This run uses the ASAP7 PDK with modified .lib files. The gates' delay, capacitance and power values were changed, so the results differ from those of the original ASAP7. The other PDK files (.lef, .gds, wire RC) are unchanged.

$ cat config.mk
export PLATFORM = asap7
export DESIGN_NAME = perf_monitor
export DESIGN_NICKNAME = d
export VERILOG_FILES = /design/src/rtl/perf_pkg.sv /design/src/rtl/sat_counter.sv /design/src/rtl/perf_monitor.sv
export SDC_FILE = /design/constraint.sdc
export NUM_CORES = 1
export LEC_CHECK = 0
export BC_NLDM_LIB_FILES = /design/modified/asap7sc7p5t_AO_RVT_FF_nldm_211120.lib /design/modified/asap7sc7p5t_INVBUF_RVT_FF_nldm_220122.lib /design/modified/asap7sc7p5t_OA_RVT_FF_nldm_211120.lib /design/modified/asap7sc7p5t_SIMPLE_RVT_FF_nldm_211120.lib /design/modified/asap7sc7p5t_SEQ_RVT_FF_nldm_220123.lib
export BUFFER_PORTS_ARGS = -buffer_cell BUFx3_ASAP7_75t_R
export CORE_UTILIZATION = 60
export CORNER = BC
export CTS_BUF_LIST = BUFx16f_ASAP7_75t_R
export DETAILED_ROUTE_END_ITERATION = 6
export PLACE_DENSITY = 0.8
export SLEW_MARGIN = 15
export SYNTH_ARGS = -nofsm -noshare
export SYNTH_HDL_FRONTEND = slang
export SYNTH_SLANG_ARGS = --single-unit
$ cat constraint.sdc
# times in ps, capacitances in fF
create_clock -name clk -period 348 [get_ports clk]
set_input_delay 0 -clock clk [delete_from_list [all_inputs] [get_ports clk]]
set_output_delay 0 -clock clk [all_outputs]
set_load 2 [all_outputs]
$ cat src/rtl/perf_pkg.sv
// rtl/perf_pkg.sv - shared types and event indices for the performance monitor
package perf_pkg;

    typedef enum logic [2:0] {
        IDLE,
        RUN,
        DRAIN,
        DUMP,
        DONE
    } perf_state_e;

    localparam int EV_CYCLE  = 0;
    localparam int EV_RETIRE = 1;
    localparam int EV_STALL  = 2;
    localparam int EV_FLUSH  = 3;
    localparam int EV_BRANCH = 4;

endpackage

$ cat src/rtl/sat_counter.sv
// rtl/sat_counter.sv - saturating event counter with overflow-attempt pulse
module sat_counter #(
    parameter int CNT_W = 32
) (
    input  logic             clk,
    input  logic             reset,
    input  logic             clear,
    input  logic             enable,
    output logic [CNT_W-1:0] count,
    output logic             ovf_pulse
);

    logic at_max;

    assign at_max    = &count;
    assign ovf_pulse = enable && at_max && !clear;

    always_ff @(posedge clk or posedge reset) begin
        if (reset) begin
            count <= '0;
        end else if (clear) begin
            count <= '0;
        end else if (enable && !at_max) begin
            count <= count + CNT_W'(1);
        end
    end

endmodule

$ cat src/rtl/perf_monitor.sv
// rtl/perf_monitor.sv - cycle/event counters with drain window and valid/ready dump
module perf_monitor
    import perf_pkg::*;
#(
    parameter int  NUM_EVENTS   = 4,
    parameter int  CNT_W        = 32,
    parameter int  DRAIN_CYCLES = 5,
    localparam int IDX_W        = $clog2(NUM_EVENTS + 1)
) (
    input  logic                  clk,
    input  logic                  reset,
    input  logic                  start,
    input  logic                  clear,
    input  logic                  end_program,
    input  logic [NUM_EVENTS-1:0] event_in,
    input  logic [IDX_W-1:0]      rd_addr,
    output logic [CNT_W-1:0]      rd_data,
    output logic                  dump_valid,
    input  logic                  dump_ready,
    output logic [CNT_W-1:0]      dump_data,
    output logic [IDX_W-1:0]      dump_idx,
    output logic                  dump_last,
    output logic                  busy,
    output logic                  done,
    output logic [NUM_EVENTS:0]   ovf
);

    localparam int NUM_CNT = NUM_EVENTS + 1;
    localparam int DRAIN_W = $clog2(DRAIN_CYCLES + 2);
    localparam logic [DRAIN_W-1:0] DRAIN_LAST =
        DRAIN_W'((DRAIN_CYCLES > 0) ? DRAIN_CYCLES - 1 : 0);
    localparam logic [IDX_W-1:0] LAST_IDX = IDX_W'(NUM_EVENTS);

    perf_state_e        state, state_nxt;
    logic [DRAIN_W-1:0] drain_cnt;
    logic [CNT_W-1:0]   cnt [NUM_CNT];
    logic [NUM_CNT-1:0] ovf_hit;
    logic [CNT_W-1:0]   dump_word;
    logic               count_en;

    for (genvar k = 0; k < NUM_CNT; k++) begin : g_cnt
        logic en;
        if (k == EV_CYCLE) begin : g_cycle
            assign en = count_en;
        end else begin : g_event
            assign en = count_en && event_in[k-1];
        end
        sat_counter #(.CNT_W(CNT_W)) u_cnt (
            .clk       (clk),
            .reset     (reset),
            .clear     (clear),
            .enable    (en),
            .count     (cnt[k]),
            .ovf_pulse (ovf_hit[k])
        );
    end

    always_ff @(posedge clk or posedge reset) begin
        if (reset) begin
            state <= IDLE;
        end else begin
            state <= state_nxt;
        end
    end

    always_comb begin
        state_nxt = state;
        if (clear) begin
            state_nxt = IDLE;
        end else begin
            case (state)
                IDLE:    if (start) state_nxt = RUN;
                RUN:     if (end_program) state_nxt = (DRAIN_CYCLES == 0) ? DUMP : DRAIN;
                DRAIN:   if (drain_cnt == DRAIN_LAST) state_nxt = DUMP;
                DUMP:    if (dump_ready && dump_idx == LAST_IDX) state_nxt = DONE;
                DONE:    state_nxt = DONE;
                default: state_nxt = IDLE;
            endcase
        end
    end

    always_comb begin
        count_en   = 1'b0;
        dump_valid = 1'b0;
        busy       = 1'b0;
        done       = 1'b0;
        case (state)
            RUN, DRAIN: begin
                count_en = 1'b1;
                busy     = 1'b1;
            end
            DUMP: begin
                dump_valid = 1'b1;
                busy       = 1'b1;
            end
            DONE:    done = 1'b1;
            default: ;
        endcase
    end

    // drain_cnt counts DRAIN cycles already spent; it idles at zero elsewhere
    always_ff @(posedge clk or posedge reset) begin
        if (reset) begin
            drain_cnt <= '0;
        end else if (clear || state != DRAIN) begin
            drain_cnt <= '0;
        end else begin
            drain_cnt <= drain_cnt + DRAIN_W'(1);
        end
    end

    always_ff @(posedge clk or posedge reset) begin
        if (reset) begin
            dump_idx <= '0;
        end else if (clear) begin
            dump_idx <= '0;
        end else if (dump_valid && dump_ready && !dump_last) begin
            dump_idx <= dump_idx + IDX_W'(1);
        end
    end

    always_ff @(posedge clk or posedge reset) begin
        if (reset) begin
            ovf <= '0;
        end else if (clear) begin
            ovf <= '0;
        end else begin
            ovf <= ovf | ovf_hit;
        end
    end

    // Index compare instead of direct array select keeps out-of-range addresses at zero
    always_comb begin
        rd_data   = '0;
        dump_word = '0;
        for (int k = 0; k < NUM_CNT; k++) begin
            if (rd_addr == IDX_W'(k)) rd_data = cnt[k];
            if (dump_idx == IDX_W'(k)) dump_word = cnt[k];
        end
    end

    assign dump_data = dump_valid ? dump_word : '0;
    assign dump_last = dump_valid && (dump_idx == LAST_IDX);

endmodule

$ cat asap7_excerpts/config.mk
# From asap7/config.mk (excerpt)
# A value set with ?= is a default, which the design's own settings replace.
export DONT_USE_CELLS          = *x1p*_ASAP7* *xp*_ASAP7*
export DONT_USE_CELLS          += SDF* ICG*
export IO_PLACER_H             ?= M4
export IO_PLACER_V             ?= M5
export MIN_ROUTING_LAYER       ?= M2
export MIN_CLK_ROUTING_LAYER   ?= M4
export MAX_ROUTING_LAYER       ?= M7
$ cat asap7_excerpts/tech.lef
# From asap7/lef/asap7_tech_1x_201209.lef (excerpt)
LAYER M1
  TYPE ROUTING ;
  DIRECTION VERTICAL ;
  PITCH 0.036 ;
  WIDTH 0.018 ;
END M1
LAYER M2
  TYPE ROUTING ;
  DIRECTION HORIZONTAL ;
  WIDTH 0.018 ;
  PITCH 0.045 0.036 ;
END M2
LAYER M3
  TYPE ROUTING ;
  DIRECTION VERTICAL ;
  PITCH 0.036 ;
  WIDTH 0.018 ;
END M3
LAYER M4
  TYPE ROUTING ;
  DIRECTION HORIZONTAL ;
  PITCH 0.048 ;
  WIDTH 0.024 ;
END M4
LAYER M5
  TYPE ROUTING ;
  DIRECTION VERTICAL ;
  PITCH 0.048 ;
  WIDTH 0.024 ;
END M5
LAYER M6
  TYPE ROUTING ;
  DIRECTION HORIZONTAL ;
  PITCH 0.064 ;
  WIDTH 0.032 ;
END M6
LAYER M7
  TYPE ROUTING ;
  DIRECTION VERTICAL ;
  PITCH 0.064 ;
  WIDTH 0.032 ;
  TYPE ROUTING ;
  DIRECTION VERTICAL ;
END M7
# From asap7/lef/asap7sc7p5t_28_R_1x_220121a.lef (excerpt)
SITE asap7sc7p5t
  CLASS CORE ;
  SIZE 0.054 BY 0.270 ;
END asap7sc7p5t
$ cat asap7_excerpts/setRC.tcl
# From asap7/setRC.tcl (excerpt)
# kohm/um and fF/um, for estimates until the routed wires are extracted.
set_layer_rc -layer M2 -resistance 4.62311E-02 -capacitance 1.84542E-01
set_layer_rc -layer M3 -resistance 3.63251E-02 -capacitance 1.53955E-01
set_layer_rc -layer M4 -resistance 2.03083E-02 -capacitance 1.89434E-01
set_layer_rc -layer M5 -resistance 1.93005E-02 -capacitance 1.71593E-01
set_layer_rc -layer M6 -resistance 1.18619E-02 -capacitance 1.76146E-01
set_layer_rc -layer M7 -resistance 1.25311E-02 -capacitance 1.47030E-01
set_wire_rc -signal -resistance 3.23151E-02 -capacitance 1.73323E-01
set_wire_rc -clock -resistance 5.13971E-02 -capacitance 1.44549E-01
$ cat asap7_excerpts/modified/cells.lib
/* Modified .lib (not the original ASAP7 values) */
/* Excerpt of the modified library that the flow read. Cells: for some kinds of gate, the type with
   the most instances after synthesis of the first run. It also covers part of the worst setup path
   after synthesis of the first run. Delay tables are given for some arcs of that path, cut to the
   rows and columns near its slews and loads. The other tables are samples, cut to their first index
   points. Units and nominal conditions, the same in each file, are given once. Everything else is
   left out. */
/* /design/modified/asap7sc7p5t_AO_RVT_FF_nldm_211120.lib (modified) */
library (asap7sc7p5t_AO_RVT_FF_nldm_211120) {
  delay_model : table_lookup;
  capacitive_load_unit (1,ff);
  leakage_power_unit : "1pW";
  time_unit : "1ps";
  voltage_unit : "1V";
  input_threshold_pct_fall : 50;
  input_threshold_pct_rise : 50;
  nom_voltage : 0.77;
  output_threshold_pct_fall : 50;
  output_threshold_pct_rise : 50;
  slew_lower_threshold_pct_fall : 10;
  slew_lower_threshold_pct_rise : 10;
  slew_upper_threshold_pct_fall : 90;
  slew_upper_threshold_pct_rise : 90;
  lu_table_template (delay_template_7x7_x1) {
    variable_1 : input_net_transition;
    variable_2 : total_output_net_capacitance;
  }
  cell (AO21x1_ASAP7_75t_R) {
    area : 0.08748;
    leakage_power () {
      value : 123.023;
    }
    pin (Y) {
      direction : output;
      function : "(A1 * A2) + (B)";
      max_capacitance : 46.08;
      timing () {
        related_pin : "A1";
        timing_sense : positive_unate;
        timing_type : combinational;
        cell_rise (delay_template_7x7_x1) {
          index_1 ("5, 10");
          index_2 ("0.72, 1.44");
          values ( \
            "14.7666, 17.4907", \
            "15.818, 18.5466" \
          );
        }
      }
    }
    pin (A1) {
      direction : input;
      capacitance : 0.651008;
    }
    pin (A2) {
      direction : input;
      capacitance : 0.665882;
    }
    pin (B) {
      direction : input;
      capacitance : 0.666186;
    }
  }
}
/* /design/modified/asap7sc7p5t_INVBUF_RVT_FF_nldm_220122.lib (modified) */
library (asap7sc7p5t_INVBUF_RVT_FF_nldm_211120) {
  lu_table_template (delay_template_7x7_x1) {
    variable_1 : input_net_transition;
    variable_2 : total_output_net_capacitance;
  }
  cell (BUFx2_ASAP7_75t_R) {
    area : 0.0729;
    leakage_power () {
      value : 181.785;
    }
    pin (Y) {
      direction : output;
      function : "A";
      max_capacitance : 92.16;
    }
    pin (A) {
      direction : input;
      capacitance : 0.623205;
    }
  }
  cell (BUFx3_ASAP7_75t_R) {
    area : 0.08748;
    pin (Y) {
      direction : output;
      function : "A";
      max_capacitance : 92.16;
      timing () {
        related_pin : "A";
        timing_sense : positive_unate;
        timing_type : combinational;
        cell_fall (delay_template_7x7_x1) {
          index_1 ("5, 10");
          index_2 ("5.76, 11.52");
          values ( \
            "16.5021, 21.2998", \
            "18.1104, 22.91" \
          );
        }
      }
    }
    pin (A) {
      direction : input;
      capacitance : 0.748994;
    }
  }
  cell (INVx1_ASAP7_75t_R) {
    area : 0.04374;
    leakage_power () {
      value : 58.7092;
    }
    pin (Y) {
      direction : output;
      function : "!A";
      max_capacitance : 46.08;
      timing () {
        related_pin : "A";
        timing_sense : negative_unate;
        timing_type : combinational;
        cell_rise (delay_template_7x7_x1) {
          index_1 ("5, 10, 20");
          index_2 ("0.72, 1.44, 2.88");
          values ( \
            "5.50842, 7.60293, 11.7043", \
            "7.07598, 9.38648, 13.4694", \
            "9.29438, 12.3634, 17.1995" \
          );
        }
      }
    }
    pin (A) {
      direction : input;
      capacitance : 0.96404;
    }
  }
}
/* /design/modified/asap7sc7p5t_OA_RVT_FF_nldm_211120.lib (modified) */
library (asap7sc7p5t_OA_RVT_FF_nldm_211120) {
  lu_table_template (delay_template_7x7_x1) {
    variable_1 : input_net_transition;
    variable_2 : total_output_net_capacitance;
  }
  power_lut_template (power_template_7x7_x1) {
    variable_1 : input_transition_time;
    variable_2 : total_output_net_capacitance;
  }
  cell (OA21x2_ASAP7_75t_R) {
    area : 0.10206;
    leakage_power () {
      value : 181.141;
    }
    pin (Y) {
      direction : output;
      function : "(A1 * B) + (A2 * B)";
      max_capacitance : 92.16;
      timing () {
        related_pin : "A1";
        timing_sense : positive_unate;
        timing_type : combinational;
        cell_rise (delay_template_7x7_x1) {
          index_1 ("5, 10");
          index_2 ("1.44, 2.88, 5.76");
          values ( \
            "11.6773, 13.5666, 16.803", \
            "12.7684, 14.6582, 17.892" \
          );
        }
      }
      internal_power () {
        related_pin : "B";
        when : "(!A1 * A2)";
        rise_power (power_template_7x7_x1) {
          index_1 ("5, 10, 20");
          index_2 ("1.44, 2.88");
          values ( \
            "0.316173, 0.330805", \
            "0.307582, 0.321242", \
            "0.300656, 0.310432" \
          );
        }
      }
    }
    pin (A1) {
      direction : input;
      capacitance : 0.60599;
    }
    pin (A2) {
      direction : input;
      capacitance : 0.63552;
    }
    pin (B) {
      direction : input;
      capacitance : 0.623595;
    }
  }
}
/* /design/modified/asap7sc7p5t_SIMPLE_RVT_FF_nldm_211120.lib (modified) */
library (asap7sc7p5t_SIMPLE_RVT_FF_nldm_250407) {
  lu_table_template (delay_template_7x7) {
    variable_1 : input_net_transition;
    variable_2 : total_output_net_capacitance;
  }
  power_lut_template (power_template_7x7) {
    variable_1 : input_transition_time;
    variable_2 : total_output_net_capacitance;
  }
  cell (AND2x2_ASAP7_75t_R) {
    area : 0.08748;
    cell_leakage_power : 114.237;
    leakage_power () {
      value : 114.237;
    }
    pin (Y) {
      direction : output;
      function : "(A * B)";
      max_capacitance : 92.16;
      timing () {
        related_pin : "B";
        timing_sense : positive_unate;
        timing_type : combinational;
        cell_rise (delay_template_7x7) {
          index_1 ("5, 10");
          index_2 ("1.44, 2.88");
          values ( \
            "13.2429, 15.5282", \
            "14.5667, 16.8422" \
          );
        }
      }
      internal_power () {
        related_pin : "B";
        rise_power (power_template_7x7) {
          index_1 ("5, 10");
          index_2 ("1.44, 2.88");
          values ( \
            "0.617897, 0.638531", \
            "0.608554, 0.62659" \
          );
        }
      }
    }
    pin (A) {
      direction : input;
      capacitance : 0.554216;
    }
    pin (B) {
      direction : input;
      capacitance : 0.565471;
    }
  }
  cell (NAND2x1_ASAP7_75t_R) {
    area : 0.08748;
    cell_leakage_power : 72.2926;
    leakage_power () {
      value : 72.2926;
    }
    pin (Y) {
      direction : output;
      function : "(!A) + (!B)";
      max_capacitance : 46.08;
      timing () {
        related_pin : "A";
        timing_sense : negative_unate;
        timing_type : combinational;
        cell_rise (delay_template_7x7) {
          index_1 ("5, 10");
          index_2 ("0.72, 1.44");
          values ( \
            "7.36719, 9.26934", \
            "8.92428, 10.8378" \
          );
        }
      }
    }
    pin (A) {
      direction : input;
      capacitance : 1.34872;
    }
    pin (B) {
      direction : input;
      capacitance : 1.35069;
    }
  }
  cell (NOR2x1_ASAP7_75t_R) {
    area : 0.08748;
    cell_leakage_power : 75.2316;
    leakage_power () {
      value : 75.2316;
    }
    pin (Y) {
      direction : output;
      function : "(!A * !B)";
      max_capacitance : 46.08;
      timing () {
        related_pin : "A";
        timing_sense : negative_unate;
        timing_type : combinational;
        cell_rise (delay_template_7x7) {
          index_1 ("5, 10");
          index_2 ("0.72, 1.44, 2.88");
          values ( \
            "8.30596, 10.6185, 15.1415", \
            "9.79789, 12.1842, 16.7298" \
          );
        }
      }
    }
    pin (A) {
      direction : input;
      capacitance : 1.43806;
    }
    pin (B) {
      direction : input;
      capacitance : 1.45753;
    }
  }
  cell (OR3x1_ASAP7_75t_R) {
    area : 0.08748;
    cell_leakage_power : 101.201;
    leakage_power () {
      value : 101.201;
    }
    pin (Y) {
      direction : output;
      function : "(A) + (B) + (C)";
      max_capacitance : 46.08;
      timing () {
        related_pin : "C";
        timing_sense : positive_unate;
        timing_type : combinational;
        cell_fall (delay_template_7x7) {
          index_1 ("10, 20, 40");
          index_2 ("0.72, 1.44, 2.88");
          values ( \
            "16.0934, 18.0949, 21.4163", \
            "17.4215, 19.4138, 22.7368", \
            "19.4113, 21.4694, 24.8883" \
          );
        }
      }
    }
    pin (A) {
      direction : input;
      capacitance : 0.712528;
    }
    pin (B) {
      direction : input;
      capacitance : 0.668374;
    }
    pin (C) {
      direction : input;
      capacitance : 0.704432;
    }
  }
  cell (TIEHIx1_ASAP7_75t_R) {
    area : 0.04374;
    cell_leakage_power : 1.01187;
    leakage_power () {
      value : 1.01187;
    }
    pin (H) {
      direction : output;
      function : "1";
    }
  }
  cell (XOR2x2_ASAP7_75t_R) {
    area : 0.16038;
    cell_leakage_power : 282.319;
    leakage_power () {
      value : 282.319;
    }
    pin (Y) {
      direction : output;
      function : "(A * !B) + (!A * B)";
      max_capacitance : 92.16;
      timing () {
        related_pin : "B";
        timing_sense : non_unate;
        timing_type : combinational;
        cell_rise (delay_template_7x7) {
          index_1 ("10, 20");
          index_2 ("1.44, 2.88, 5.76");
          values ( \
            "27.6774, 30.5394, 35.4107", \
            "30.904, 33.7635, 38.6373" \
          );
        }
      }
    }
    pin (A) {
      direction : input;
      capacitance : 1.18503;
    }
    pin (B) {
      direction : input;
      capacitance : 1.28727;
    }
  }
}
/* /design/modified/asap7sc7p5t_SEQ_RVT_FF_nldm_220123.lib (modified) */
library (asap7sc7p5t_SEQ_RVT_FF_nldm_220123) {
  lu_table_template (delay_template_7x7) {
    variable_1 : input_net_transition;
    variable_2 : total_output_net_capacitance;
  }
  power_lut_template (passive_power_template_7x1) {
    variable_1 : input_transition_time;
  }
  cell (DFFASRHQNx1_ASAP7_75t_R) {
    area : 0.37908;
    leakage_power () {
      value : 320.327;
    }
    pin (QN) {
      direction : output;
      function : "IQN";
      max_capacitance : 46.08;
      timing () {
        related_pin : "CLK";
        timing_sense : non_unate;
        timing_type : rising_edge;
        cell_fall (delay_template_7x7) {
          index_1 ("5, 10");
          index_2 ("5.76, 11.52, 23.04");
          values ( \
            "56.9538, 72.645, 100.655", \
            "58.5041, 74.1947, 102.181" \
          );
        }
      }
    }
    pin (CLK) {
      direction : input;
      capacitance : 0.472963;
      internal_power () {
        when : "(!D * !RESETN * !SETN * !QN)";
        rise_power (passive_power_template_7x1) {
          index_1 ("5, 10, 20");
          values ( \
            "0.32112, 0.316474, 0.311973" \
          );
        }
      }
    }
    pin (D) {
      direction : input;
      capacitance : 0.586023;
    }
    pin (RESETN) {
      direction : input;
      capacitance : 0.754734;
    }
    pin (SETN) {
      direction : input;
      capacitance : 1.09459;
    }
    ff (IQN,IQNN) {
      clear : "!SETN";
      clocked_on : "CLK";
      next_state : "!D";
      preset : "!RESETN";
    }
  }
}
Results with the modified .lib:
* Cells and area after synthesis of the first run, for the excerpt's cell types
** Instances and area
- DFFASRHQNx1 :: number 174, area 65.960 um^2
- AND2x2 :: number 112, area 9.798 um^2
- BUFx2 :: number 99, area 7.217 um^2
- OR3x1 :: number 81, area 7.086 um^2
- INVx1 :: number 81, area 3.543 um^2
- OA21x2 :: number 78, area 7.961 um^2
- NAND2x1 :: number 58, area 5.074 um^2
- NOR2x1 :: number 54, area 4.724 um^2
- XOR2x2 :: number 47, area 7.538 um^2
- AO21x1 :: number 41, area 3.587 um^2
- BUFx3 :: number 13, area 1.137 um^2
- TIEHIx1 :: number 1, area 0.044 um^2
- types not in the excerpt (27) :: number 460, area 56.468 um^2
- all cells :: number 1299, area 180.136 um^2

* Cell delays on the worst setup path before layout of the first run
Ideal clock, no wire load.
** Start of the path
- Path type :: reg-to-reg
- Clock arrival at the launching flip-flop :: 0.0 ps
** Arcs
- DFFASRHQNx1 :: timing arc CLK->QN, edge in and out rise->fall, slew at the input 0.0 ps, load 6.49 fF, arc delay 57.4 ps
- OR5x1 :: timing arc A->Y, edge in and out fall->fall, slew at the input 44.2 ps, load 4.90 fF, arc delay 37.8 ps
- OR3x1 :: timing arc C->Y, edge in and out fall->fall, slew at the input 25.4 ps, load 1.95 fF, arc delay 21.1 ps
- OR4x1 :: timing arc C->Y, edge in and out fall->fall, slew at the input 11.5 ps, load 4.78 fF, arc delay 30.4 ps
- OR3x1 :: timing arc C->Y, edge in and out fall->fall, slew at the input 23.4 ps, load 0.75 fF, arc delay 17.8 ps
- BUFx3 :: timing arc A->Y, edge in and out fall->fall, slew at the input 6.9 ps, load 8.68 fF, arc delay 19.5 ps
- XOR2x2 :: timing arc B->Y, edge in and out fall->rise, slew at the input 17.4 ps, load 0.56 fF, arc delay 28.3 ps
- AND2x2 :: timing arc B->Y, edge in and out rise->rise, slew at the input 7.2 ps, load 0.59 fF, arc delay 12.5 ps
** End of the path
- Arrival time :: 224.9 ps
- Data required time :: 333.3 ps
- Slack :: 108.4 ps

Results with the modified .lib:
==> results of run 1 <==
metal layers:
metal	up-vias	routed length, um
M6	0	0
M1	4847	-
M2	7667	1471
M7	-	0
M4	100	615
M3	1162	2111
M5	0	99
synthesized netlist by cell type:
cell type | count | area, um^2
DFFASRHQNx1 | 174 | 65.96
AND2x2 | 112 | 9.798
BUFx2 | 99 | 7.217
INVx1 | 81 | 3.543
OR3x1 | 81 | 7.086
OA21x2 | 78 | 7.961
AND3x1 | 69 | 6.036
NAND2x1 | 58 | 5.074
NOR2x1 | 54 | 4.724
OAI21x1 | 50 | 5.832
OA211x2 | 48 | 5.599
XOR2x2 | 47 | 7.538
OR4x1 | 45 | 4.593
AO21x1 | 41 | 3.587
OAI22x1 | 40 | 5.832
OR2x2 | 33 | 2.887
OA222x2 | 32 | 5.599
XNOR2x2 | 30 | 4.811
OR5x1 | 29 | 3.383
OA22x2 | 24 | 3.499
NOR3x1 | 14 | 2.245
BUFx3 | 13 | 1.137
AOI21x1 | 11 | 1.283
AND4x1 | 8 | 0.8165
AOI211x1 | 4 | 0.6998
OR4x2 | 4 | 0.4666
AND5x1 | 3 | 0.3499
XOR2x1 | 3 | 0.5249
BUFx6f | 2 | 0.2916
NAND3x1 | 2 | 0.3208
XNOR2x1 | 2 | 0.3499
AND3x2 | 1 | 0.1021
AO21x2 | 1 | 0.1021
BUFx4f | 1 | 0.1166
NOR3x2 | 1 | 0.2916
OA31x2 | 1 | 0.2187
OR2x4 | 1 | 0.1166
OR3x2 | 1 | 0.1021
TIEHIx1 | 1 | 0.04374
state kept, by name (all words and copies together), names as in the netlist:
name	count
drain_cnt	3
dump_idx	3
g_cnt.u_cnt.count	160
ovf	5
state	3
how the worst max path moves through the flow:
stage | startpoint | end | cells past startpoint
finish | dump_idx[1]$_DFFE_PP0P_ | dump_data[0] | 6
CTS | dump_idx[0]$_DFFE_PP0P_ | dump_data[23] | 6
floorplan | reset | drain_cnt[0]$_DFF_PP0_ | 1
global route | dump_idx[0]$_DFFE_PP0P_ | dump_data[23] | 6
detailed placement | g_cnt[4].u_cnt.count[0]$_DFFE_PP0P_ | g_cnt[4].u_cnt.count[17]$_DFFE_PP0P_ | 7
global placement | g_cnt[4].u_cnt.count[0]$_DFFE_PP0P_ | g_cnt[4].u_cnt.count[17]$_DFFE_PP0P_ | 7
through the flow:
stage	hold WS (ps)	setup slack, ps	util [%]
detailed placement	23.61	73.88	65.31
global route	0.5933	49.79	68.01
finish	2.598	58.70	68.01
floorplan	8.411	18.65	-
CTS	0.08930	56.14	68.01
global placement	23.36	78.25	65.31
cell usage in the layout (no fill, tap or decap), types with 4 or more instances in the layout:
master         n
DFFASRHQNx1  174
TIEHIx1      174
AND2x2       112
BUFx3        103
OR3x1         81
INVx1         81
OA21x2        78
AND3x1        69
NAND2x1       58
NOR2x1        54
OAI21x1       50
OA211x2       48
XOR2x2        47
OR4x1         45
AO21x1        41
OAI22x1       40
OR2x2         33
OA222x2       32
XNOR2x2       30
OR5x1         29
OA22x2        24
BUFx16f       18
BUFx2         17
NOR3x1        14
AOI21x1       11
AND4x1         8
INVx2          7
OR4x2          4
AOI211x1       4
INVx4          4
critical path: stages, from the launching register on:
cell and delay [ps]:
DFFASRHQNx1 62, INVx1 39, OR3x1 18, BUFx3 47
OAI22x1 18, OA21x2 16, BUFx3 13
cell families after synthesis:
logic type	synth area share (%)
AND/OR/NAND/NOR	26.86
AO/OA/AOI/OAI	22.32
buffers and inverters	6.831
flip-flops	36.62
XOR/XNOR	7.341
other	0.02428
area by class of cell:
type	instances	area share, %
Tap cell	126	1.838
Timing Repair Buffer	122	5.273
Multi-Input combinational cell	928	50.94
Clock inverter	14	0.4595
Tie cell	174	3.807
Clock buffer	18	2.888
Inverter	81	1.801
Sequential cell	174	33.00
timing repair:
| item | 4_1_cts | 5_1_grt |
|---|---|---|
| endpoints found under the setup margin | 0 | 0 |
| hold buffers | 17 | 0 |
| hold endpoints to repair | 91 | 0 |
power by group through the flow:
stage          sequential (uW)  combinational, uW  clock, uW
2_1_floorplan              416                167          0
3_3_place_gp               421                185          0
3_5_place_dp               421                185          0
4_1_cts                    413                192       1050
5_1_grt                    413                202       1070
6_report                   413                194       1040
==> impl_metrics.json, run 1 <==
{
  "syn_area_um2": 180.1,
  "tightest_slew_ps": 162.6,
  "synth-seq-cells": 174,
  "clock_path_buffers": 2,
  "syn_inst": 1299,
  "io_pins": 89,
  "power.density_nw_per_um2": 8261,
  "cts.repair.resized": 0,
  "rsz0062_at_grt": "no",
  "maxCapViolCount": 0,
  "min_path_type": "input pin to asynchronous set/reset pin",
  "clkSlewWorstSetupHoldPaths_ps": 10,
  "busiest_layer": "M2",
  "yosysSeqAreaShare_pct": 36.62,
  "htreeDepth": 4,
  "wl_per_cell_um": 2.625,
  "seqPwrFrac_pct": 25.0,
  "core_um2": 293.9,
  "cp.required_ps": 348,
  "drc": 0,
  "drt-total-wl_um": 4297,
  "start_util_pct": 61.28,
  "setup_viol": 0,
  "cts_buffers": 17,
  "timing.rr.end": "g_cnt[4].u_cnt.count[17]$_DFFE_PP0P_",
  "intPower_uw": 1184,
  "crit_fanout": 32,
  "cp.arrival_ps": 289,
  "clk_latency_ps": 50,
  "switching_share_pct": 28.28,
  "fin_cells": 1637,
  "syn_area_per_cell_um2": 0.1387,
  "p_total_uw": 1651,
  "synthToLayoutAreaGrowth_pct": 10.98,
  "yosysWarnings": 1,
  "m2_usage_pct": 33.63,
  "drt-initial-drc-count": 439,
  "status": "finished clean",
  "cts_sinks": 174,
  "grt_pass1_wl_um": 6399,
  "period_share_pct": 83.13,
  "p_leak_uw": 0.1705,
  "m4_usage_pct": 3.924,
  "placed_area_um2": 192.0,
  "startpoint_type": "register",
  "viasPerCell": 8.415,
  "grt_overflow": 0,
  "ir_drop_uv": 6568,
  "die_y_um": 19.33,
  "num-fill-cells": 1555,
  "fin_area_um2": 199.9,
  "ff2ff_setup_slack_ps": 65,
  "gp_congestion": 0.5841,
  "pwr-share-comb_pct": 11.8,
  "seq_area_um2": 65.96,
  "root_buffer": "BUFx16f",
  "grt_max_degree": 80,
  "ant_nets": 0,
  "fmax_ghz": 3.457,
  "io_buffers": 88,
  "cp-end-kind": "primary output",
  "slew_headroom_pct": 49.18,
  "drt-pass1-iter-count": 5,
  "postCtsSetupBuffers": 0,
  "finalHoldViolCount": 0,
  "cts_tree": "built",
  "n_antenna_cell": 0,
  "fin_crit_ps": 289.3,
  "fin_nets": 1511,
  "use_m3_pct": 27.85,
  "reg2reg_from": "g_cnt[4].u_cnt.count[0]$_DFFE_PP0P_",
  "dr_total_vias": 13780,
  "finalClockSkew_ps": 5.816,
  "placed_cells": 1588,
  "dieArea_um2": 373.5,
  "synth_cell_type_count": 39,
  "layout-drive-gt1-share_pct": 37.59,
  "die_width_um": 19.33,
  "p_sw_uw": 466.9,
  "rows": 63,
  "r2r_cells": 7,
  "grtUsageTotal_pct": 13.91,
  "p_clk_share_pct": 63.2,
  "slew_viol_final": 0,
  "grt_pass1_vias": 11610,
  "final.setup.tns_ps": 0,
  "dpl.hpwl_um": 3163,
  "multi_input_area_um2": 101.8,
  "setup.worst_path.class": "register to primary output"
}
Power figures use the tool's default switching activity.
==> run 2, diff against run 1 <==
--- a/config.mk
+++ b/config.mk
@@ -7,11 +7,11 @@
 export LEC_CHECK = 0
 export BC_NLDM_LIB_FILES = /design/modified/asap7sc7p5t_AO_RVT_FF_nldm_211120.lib /design/modified/asap7sc7p5t_INVBUF_RVT_FF_nldm_220122.lib /design/modified/asap7sc7p5t_OA_RVT_FF_nldm_211120.lib /design/modified/asap7sc7p5t_SIMPLE_RVT_FF_nldm_211120.lib /design/modified/asap7sc7p5t_SEQ_RVT_FF_nldm_220123.lib
 export BUFFER_PORTS_ARGS = -buffer_cell BUFx3_ASAP7_75t_R
-export CORE_UTILIZATION = 60
+export CORE_UTILIZATION = 56
 export CORNER = BC
 export CTS_BUF_LIST = BUFx16f_ASAP7_75t_R
 export DETAILED_ROUTE_END_ITERATION = 6
-export PLACE_DENSITY = 0.8
+export PLACE_DENSITY = 0.78
 export SLEW_MARGIN = 15
 export SYNTH_ARGS = -nofsm -noshare
 export SYNTH_HDL_FRONTEND = slang
==> constraint.sdc (replaced) <==
# times in ps, capacitances in fF
create_clock -name clk -period 260 [get_ports clk]
set_input_delay 0 -clock clk [delete_from_list [all_inputs] [get_ports clk]]
set_output_delay 0 -clock clk [all_outputs]
set_load 2 [all_outputs]
Results with the modified .lib:
==> run 2 against run 1 <==
  * Combinational power increased by 51%
  * Clock power increased by 37%
  * Global-route usage about the same
  * Total power increased by 37%
  * Non-clock buffer count increased by 150
  * Critical path depth unchanged
  * Design area increased by 7.1%
  * Via count increased by 5.9%
  * Hold slack improved by 2.2 ps
  * Worst setup slack got worse by 55 ps
  * Wire length increased by 5.3%
  * Sequential power increased by 31%
  * Largest power group unchanged
==> impl_metrics.json, run 2 (synthesized netlist as in run 1, its figures left out) <==
{
  "drt-total-wl_um": 4523,
  "fin_cells": 1793,
  "root_buffer": "BUFx16f",
  "drt-initial-drc-count": 386,
  "cts_tree": "built",
  "io_pins": 89,
  "critical_path.top_delay_family": "simple AND/OR/NAND/NOR gates",
  "reg_top3": "g_cnt.u_cnt.count x160, ovf x5",
  "n_antenna_cell": 0,
  "dpl.hpwl_um": 3417,
  "layout_setup_ws_ps": 3.535,
  "gp_congestion": 0.6152,
  "core_um2": 318.5,
  "power.density_nw_per_um2": 10550,
  "grt_max_degree": 80,
  "startpoint_type": "register",
  "wl_m4_um": 767,
  "cp-end-kind": "register",
  "slew_viol_final": 0,
  "drt-pass1-iter-count": 6,
  "min_path_type": "input pin to register",
  "largest_reg_flops": 160,
  "cts_sinks": 174,
  "die_y_um": 19.94,
  "slew_headroom_pct": 56.75,
  "die_width_um": 19.94,
  "fin_crit_ps": 256.5,
  "crit_fanout": 12,
  "tightest_slew_ps": 138.4,
  "worst-path-buf-inv": 0,
  "maxCapViolCount": 0,
  "start_util_pct": 56.55,
  "period_share_pct": 98.64,
  "placed_cells": 1738,
  "rows": 66,
  "setup.worst_path.class": "register to register",
  "grt_pass1_vias": 12640,
  "clkSlewWorstSetupHoldPaths_ps": 12,
  "layout_commonest_cell": "BUFx3",
  "dr_total_vias": 14590,
  "status": "finished clean",
  "cp_cell_sequence": "OR5x1 -> OR4x1 -> OR3x1 -> NAND3x1 -> XNOR2x2 -> AND2x2",
  "wl_per_cell_um": 2.523,
  "layout-drive-gt1-share_pct": 42.99,
  "most-common-layout-cells": "242 x BUFx3, 174 x DFFASRHQNx1, 174 x TIEHIx1",
  "io_buffers": 88,
  "m3_length_um": 2248,
  "fin_nets": 1661,
  "regMostFlops": "g_cnt.u_cnt.count",
  "cp.required_ps": 293,
  "htreeDepth": 4,
  "synthToLayoutAreaGrowth_pct": 18.80,
  "grt_overflow": 0,
  "finalHoldViolCount": 0,
  "viasPerCell": 8.139,
  "clk_latency_ps": 51,
  "cp.arrival_ps": 289,
  "fmax_ghz": 3.899,
  "max_stage_delay_ps": 51,
  "p_leak_uw": 0.2199,
  "grtUsageTotal_pct": 13.95,
  "drc": 0,
  "setup_viol": 0,
  "ir_drop_uv": 8379,
  "grt_pass1_wl_um": 6865,
  "place_ws_ps": 12.82,
  "dieArea_um2": 397.4,
  "m2Wirelength_um": 1412,
  "ant_nets": 0,
  "p_total_uw": 2257,
  "critPathSlowestCell": "DFFASRHQNx1",
  "clock_path_buffers": 2,
  "finalClockSkew_ps": 6.246,
  "cts_buffers": 17
}
## run 2: changes by cell type in the layout (fill, tap and decap cells not counted), sizes merged
cell | before | now
BUF | 140 | 291
INV | 95 | 94
## run 2: timing repair
action,4_1_cts,5_1_grt
setup buffers,0,3
setup endpoints to repair,0,20
hold buffers,20,0
gates resized for setup,0,1
endpoints found under the hold margin,62,0
## run 2: path summary, 6_finish.rpt
path | cells after the start | endpoint | startpoint | slack (ps)
max reg2reg | 6 | g_cnt[2].u_cnt.count[18]$_DFFE_PP0P_ | g_cnt[2].u_cnt.count[0]$_DFFE_PP0P_ | 4
min in group asynchronous | 6 | g_cnt[4].u_cnt.count[29]$_DFFE_PP0P_ | reset | 12
max | 6 | g_cnt[2].u_cnt.count[18]$_DFFE_PP0P_ | g_cnt[2].u_cnt.count[0]$_DFFE_PP0P_ | 4
max in group asynchronous | 6 | dump_idx[2]$_DFFE_PP0P_ | reset | 185
min reg2reg | 1 | ovf[4]$_DFF_PP0_ | ovf[4]$_DFF_PP0_ | 44
min | 6 | g_cnt[3].u_cnt.count[27]$_DFFE_PP0P_ | event_in[2] | 5
## run 2: report_power, final
group	total (uW)	internal, uW	switching [uW]
clock network	1420	980	441
registers	543	537	5.63
logic	293	131	163
## run 2: per-layer routing
metal / up-vias / global-route usage (%) / share of wire [%]
M7: - / 0 / 0
M6: 0 / 0 / 0
M5: 2 / 2.584 / 2.1
M4: 117 / 4.232 / 17
M3: 1339 / 28.15 / 50
M2: 7987 / 33.25 / 31
M1: 5148 / - / -
## run 2: final cells by class
| cell class | count | area, um^2 |
|---|---|---|
| fillers | 1677 | 104.5 |
| multi-input cells | 928 | 101.8 |
| flip-flops and latches | 174 | 65.96 |
| repair buffers | 272 | 24.35 |
| tie cells | 174 | 7.611 |
| clock buffers | 19 | 6.094 |
| well taps | 132 | 3.849 |
| inverters | 81 | 3.601 |
| clock inverters | 13 | 0.7144 |
## run 2: worst min-delay path: cells and delay by family
kind            cells  cell delay, ps
compound gates      1               7
simple gates        3              40
buf+inv             2              17
## run 2: per-stage QoR
| step | hold slack [ps] | setup TNS (ps) | utilization [%] | area (um^2) |
|---|---|---|---|---|
| 2_1_floorplan | 8.411 | 0 | - | 187.7 |
| 3_3_place_gp | 17.18 | 0 | 64.50 | 205.4 |
| 3_5_place_dp | 17.75 | 0 | 64.50 | 205.4 |
| 4_1_cts | 0.1422 | 0 | 67.10 | 213.7 |
| 5_1_grt | 4.709 | -0.5031 | 67.19 | 214.0 |
| 6_report | 4.780 | 0 | 67.19 | 214.0 |
==> run 3, diff against run 2 <==
--- a/config.mk
+++ b/config.mk
@@ -7,11 +7,11 @@
 export LEC_CHECK = 0
 export BC_NLDM_LIB_FILES = /design/modified/asap7sc7p5t_AO_RVT_FF_nldm_211120.lib /design/modified/asap7sc7p5t_INVBUF_RVT_FF_nldm_220122.lib /design/modified/asap7sc7p5t_OA_RVT_FF_nldm_211120.lib /design/modified/asap7sc7p5t_SIMPLE_RVT_FF_nldm_211120.lib /design/modified/asap7sc7p5t_SEQ_RVT_FF_nldm_220123.lib
 export BUFFER_PORTS_ARGS = -buffer_cell BUFx3_ASAP7_75t_R
-export CORE_UTILIZATION = 56
+export CORE_UTILIZATION = 60
 export CORNER = BC
 export CTS_BUF_LIST = BUFx16f_ASAP7_75t_R
 export DETAILED_ROUTE_END_ITERATION = 6
-export PLACE_DENSITY = 0.78
+export PLACE_DENSITY = 0.8
 export SLEW_MARGIN = 15
 export SYNTH_ARGS = -nofsm -noshare
 export SYNTH_HDL_FRONTEND = slang
==> constraint.sdc (replaced) <==
# times in ps, capacitances in fF
create_clock -name clk -period 280 [get_ports clk]
set_input_delay 0 -clock clk [delete_from_list [all_inputs] [get_ports clk]]
set_output_delay 0 -clock clk [all_outputs]
set_load 2 [all_outputs]
Results with the modified .lib:
==> run 3 against run 2 <==
  * Clock skew increased by 1.9 ps
  * Combinational power shrank 7.8%
  * Die area shrank 6.0%
  * Register-to-register slack improved by 20 ps
  * Global-route usage rose by 0.68 points
  * First-iteration DRC count up 19%
==> impl_metrics.json, run 3 (synthesized netlist as in run 1, its figures left out) <==
{
  "die_y_um": 19.33,
  "fin_crit_ps": 269.4,
  "dr_total_vias": 14260,
  "setup_viol": 0,
  "final.setup.tns_ps": 0,
  "holdPathEnd": "g_cnt[4].u_cnt.count[21]$_DFFE_PP0P_",
  "p_clk_share_pct": 63.5,
  "grtUsageTotal_pct": 14.63,
  "core_um2": 293.9,
  "regMostFlops": "g_cnt.u_cnt.count",
  "hold_start": "event_in[3]",
  "drt-total-wl_um": 4457,
  "layout-drive-gt1-share_pct": 41.55,
  "viasPerCell": 8.213,
  "drt-pass1-iter-count": 4,
  "grt_overflow": 0,
  "most-common-layout-cells": "196 x BUFx3, 174 x DFFASRHQNx1, 174 x TIEHIx1",
  "seqPwrFrac_pct": 23.7,
  "slew_viol_final": 0,
  "clk_latency_ps": 52,
  "critical_path.top_delay_family": "flip-flops",
  "layout_commonest_cell": "BUFx3",
  "p_sw_uw": 623.8,
  "ant_nets": 0,
  "max_stage_delay_ps": 67,
  "reg2reg_from": "g_cnt[2].u_cnt.count[3]$_DFFE_PP0P_",
  "ff2ff_setup_slack_ps": 23,
  "finalHoldViolCount": 0,
  "gp_congestion": 0.6373,
  "synthToLayoutAreaGrowth_pct": 16.08,
  "cp-end-kind": "primary output",
  "finalClockSkew_ps": 8.177,
  "clkSlewWorstSetupHoldPaths_ps": 12,
  "pwr-share-comb_pct": 12.7,
  "maxCapViolCount": 0,
  "tightest_slew_ps": 137.4,
  "rows": 63,
  "fin_nets": 1610,
  "switching_share_pct": 29.41,
  "io_pins": 89,
  "clock_path_buffers": 2,
  "drc": 0,
  "p_leak_uw": 0.2023,
  "cp.required_ps": 280,
  "timing.rr.end": "g_cnt[2].u_cnt.count[18]$_DFFE_PP0P_",
  "setup.worst_path.class": "register to primary output",
  "startpoint_type": "register",
  "crit_fanout": 8,
  "fmax_ghz": 3.712,
  "fin_cells": 1736,
  "post-route-util_pct": 71.14,
  "slew_headroom_pct": 57.05,
  "cts_tree": "built",
  "start_util_pct": 61.28,
  "critPathSlowestCell": "DFFASRHQNx1",
  "placed_area_um2": 200.7,
  "grt_pass1_wl_um": 6810,
  "htreeDepth": 4,
  "cts_buffers": 17,
  "period_share_pct": 96.22,
  "placed_cells": 1685,
  "cp.arrival_ps": 269,
  "io_buffers": 88,
  "root_buffer": "BUFx16f",
  "largest_reg_flops": 160,
  "min_path_type": "input pin to register",
  "status": "finished clean",
  "wl_per_cell_um": 2.567,
  "n_antenna_cell": 0,
  "grt_max_degree": 60,
  "dieArea_um2": 373.5,
  "cp_cell_sequence": "NAND2x1 -> BUFx3 -> NOR2x1 -> OA21x2 -> OA21x2 -> BUFx3",
  "die_width_um": 19.33,
  "intPower_uw": 1497,
  "rsz0062_at_grt": "no",
  "dpl.hpwl_um": 3372,
  "drt-initial-drc-count": 460,
  "power.density_nw_per_um2": 10140,
  "cts_sinks": 174,
  "grt_pass1_vias": 12490,
  "ir_drop_uv": 9312,
  "r2r_cells": 6,
  "fin_area_um2": 209.1,
  "reg_top3": "g_cnt.u_cnt.count x160, ovf x5",
  "worst-path-buf-inv": 2,
  "hold_depth": 6
}
==> run 3: changes by cell type in the layout (fill, tap and decap cells not counted), sizes merged <==
cell / previous run / this run
INV: 94 / 95
BUF: 291 / 239
==> run 3: power by group through the flow <==
stage | Combinational (uW) | Sequential [uW] | Clock (uW)
4_1_cts | 267 | 503 | 1350
5_1_grt | 280 | 502 | 1380
3_5_place_dp | 258 | 514 | 0
2_1_floorplan | 207 | 517 | 0
3_3_place_gp | 256 | 514 | 0
6_report | 270 | 503 | 1350
==> run 3: final cells by class <==
cell class	count	area, um^2
Clock buffer	18	5.774
Clock inverter	14	1.254
Fill cell	1585	84.83
Inverter	81	3.601
Multi-Input combinational cell	928	101.8
Sequential cell	174	65.96
Tap cell	126	3.674
Tie cell	174	7.611
Timing Repair Buffer	221	19.41
==> run 3: worst max path at each step <==
stage	from	end	slack (ps)	depth (start not counted)
2_1_floorplan	g_cnt[1].u_cnt.count[0]$_DFFE_PP0P_	g_cnt[1].u_cnt.count[17]$_DFFE_PP0P_	40	7
3_3_place_gp	g_cnt[2].u_cnt.count[3]$_DFFE_PP0P_	g_cnt[2].u_cnt.count[18]$_DFFE_PP0P_	32	6
3_5_place_dp	g_cnt[2].u_cnt.count[3]$_DFFE_PP0P_	g_cnt[2].u_cnt.count[18]$_DFFE_PP0P_	30	6
4_1_cts	dump_idx[1]$_DFFE_PP0P_	dump_data[1]	17	6
5_1_grt	dump_idx[1]$_DFFE_PP0P_	dump_data[1]	6	6
6_report	dump_idx[1]$_DFFE_PP0P_	dump_data[3]	11	6
==> run 3: worst register-to-register path, stage by stage (launching register included) <==
cell and delay (ps):
DFFASRHQNx1 51, OR5x1 38, OR4x1 38, OR3x1 44
NAND3x1 31, XNOR2x2 28, AND2x2 13
==> run 3: repair_timing <==
action,in CTS,in global routing
hold buffers,19,0
hold endpoints to repair,66,0
endpoints found under the setup margin,0,12
setup buffers,0,0
gates resized for setup,0,1
==> run 3: through the flow <==
| step | hold slack [ps] | total power [uW] | setup slack [ps] |
|---|---|---|---|
| floorplan | 8.411 | 724.0 | 40.35 |
| global placement | 24.23 | 770.3 | 31.58 |
| detailed placement | 25.27 | 771.7 | 29.67 |
| CTS | 0.2052 | 2122 | 17.49 |
| global route | 3.181 | 2165 | 5.634 |
| finish | 4.874 | 2121 | 10.60 |
==> run 3: metal layers <==
metal  wire length, um  vias to the layer above  share of wire, %  global-route usage (%)
M1                   -                     5045                 -                       -
M2                1487                     7893                33                   35.77
M3                2145                     1204                48                   28.55
M4                 722                      113                16                   4.963
M5                 101                        2               2.3                   2.672
M6                   1                        0             0.022                       0
M7                   0                        -                 0                       0
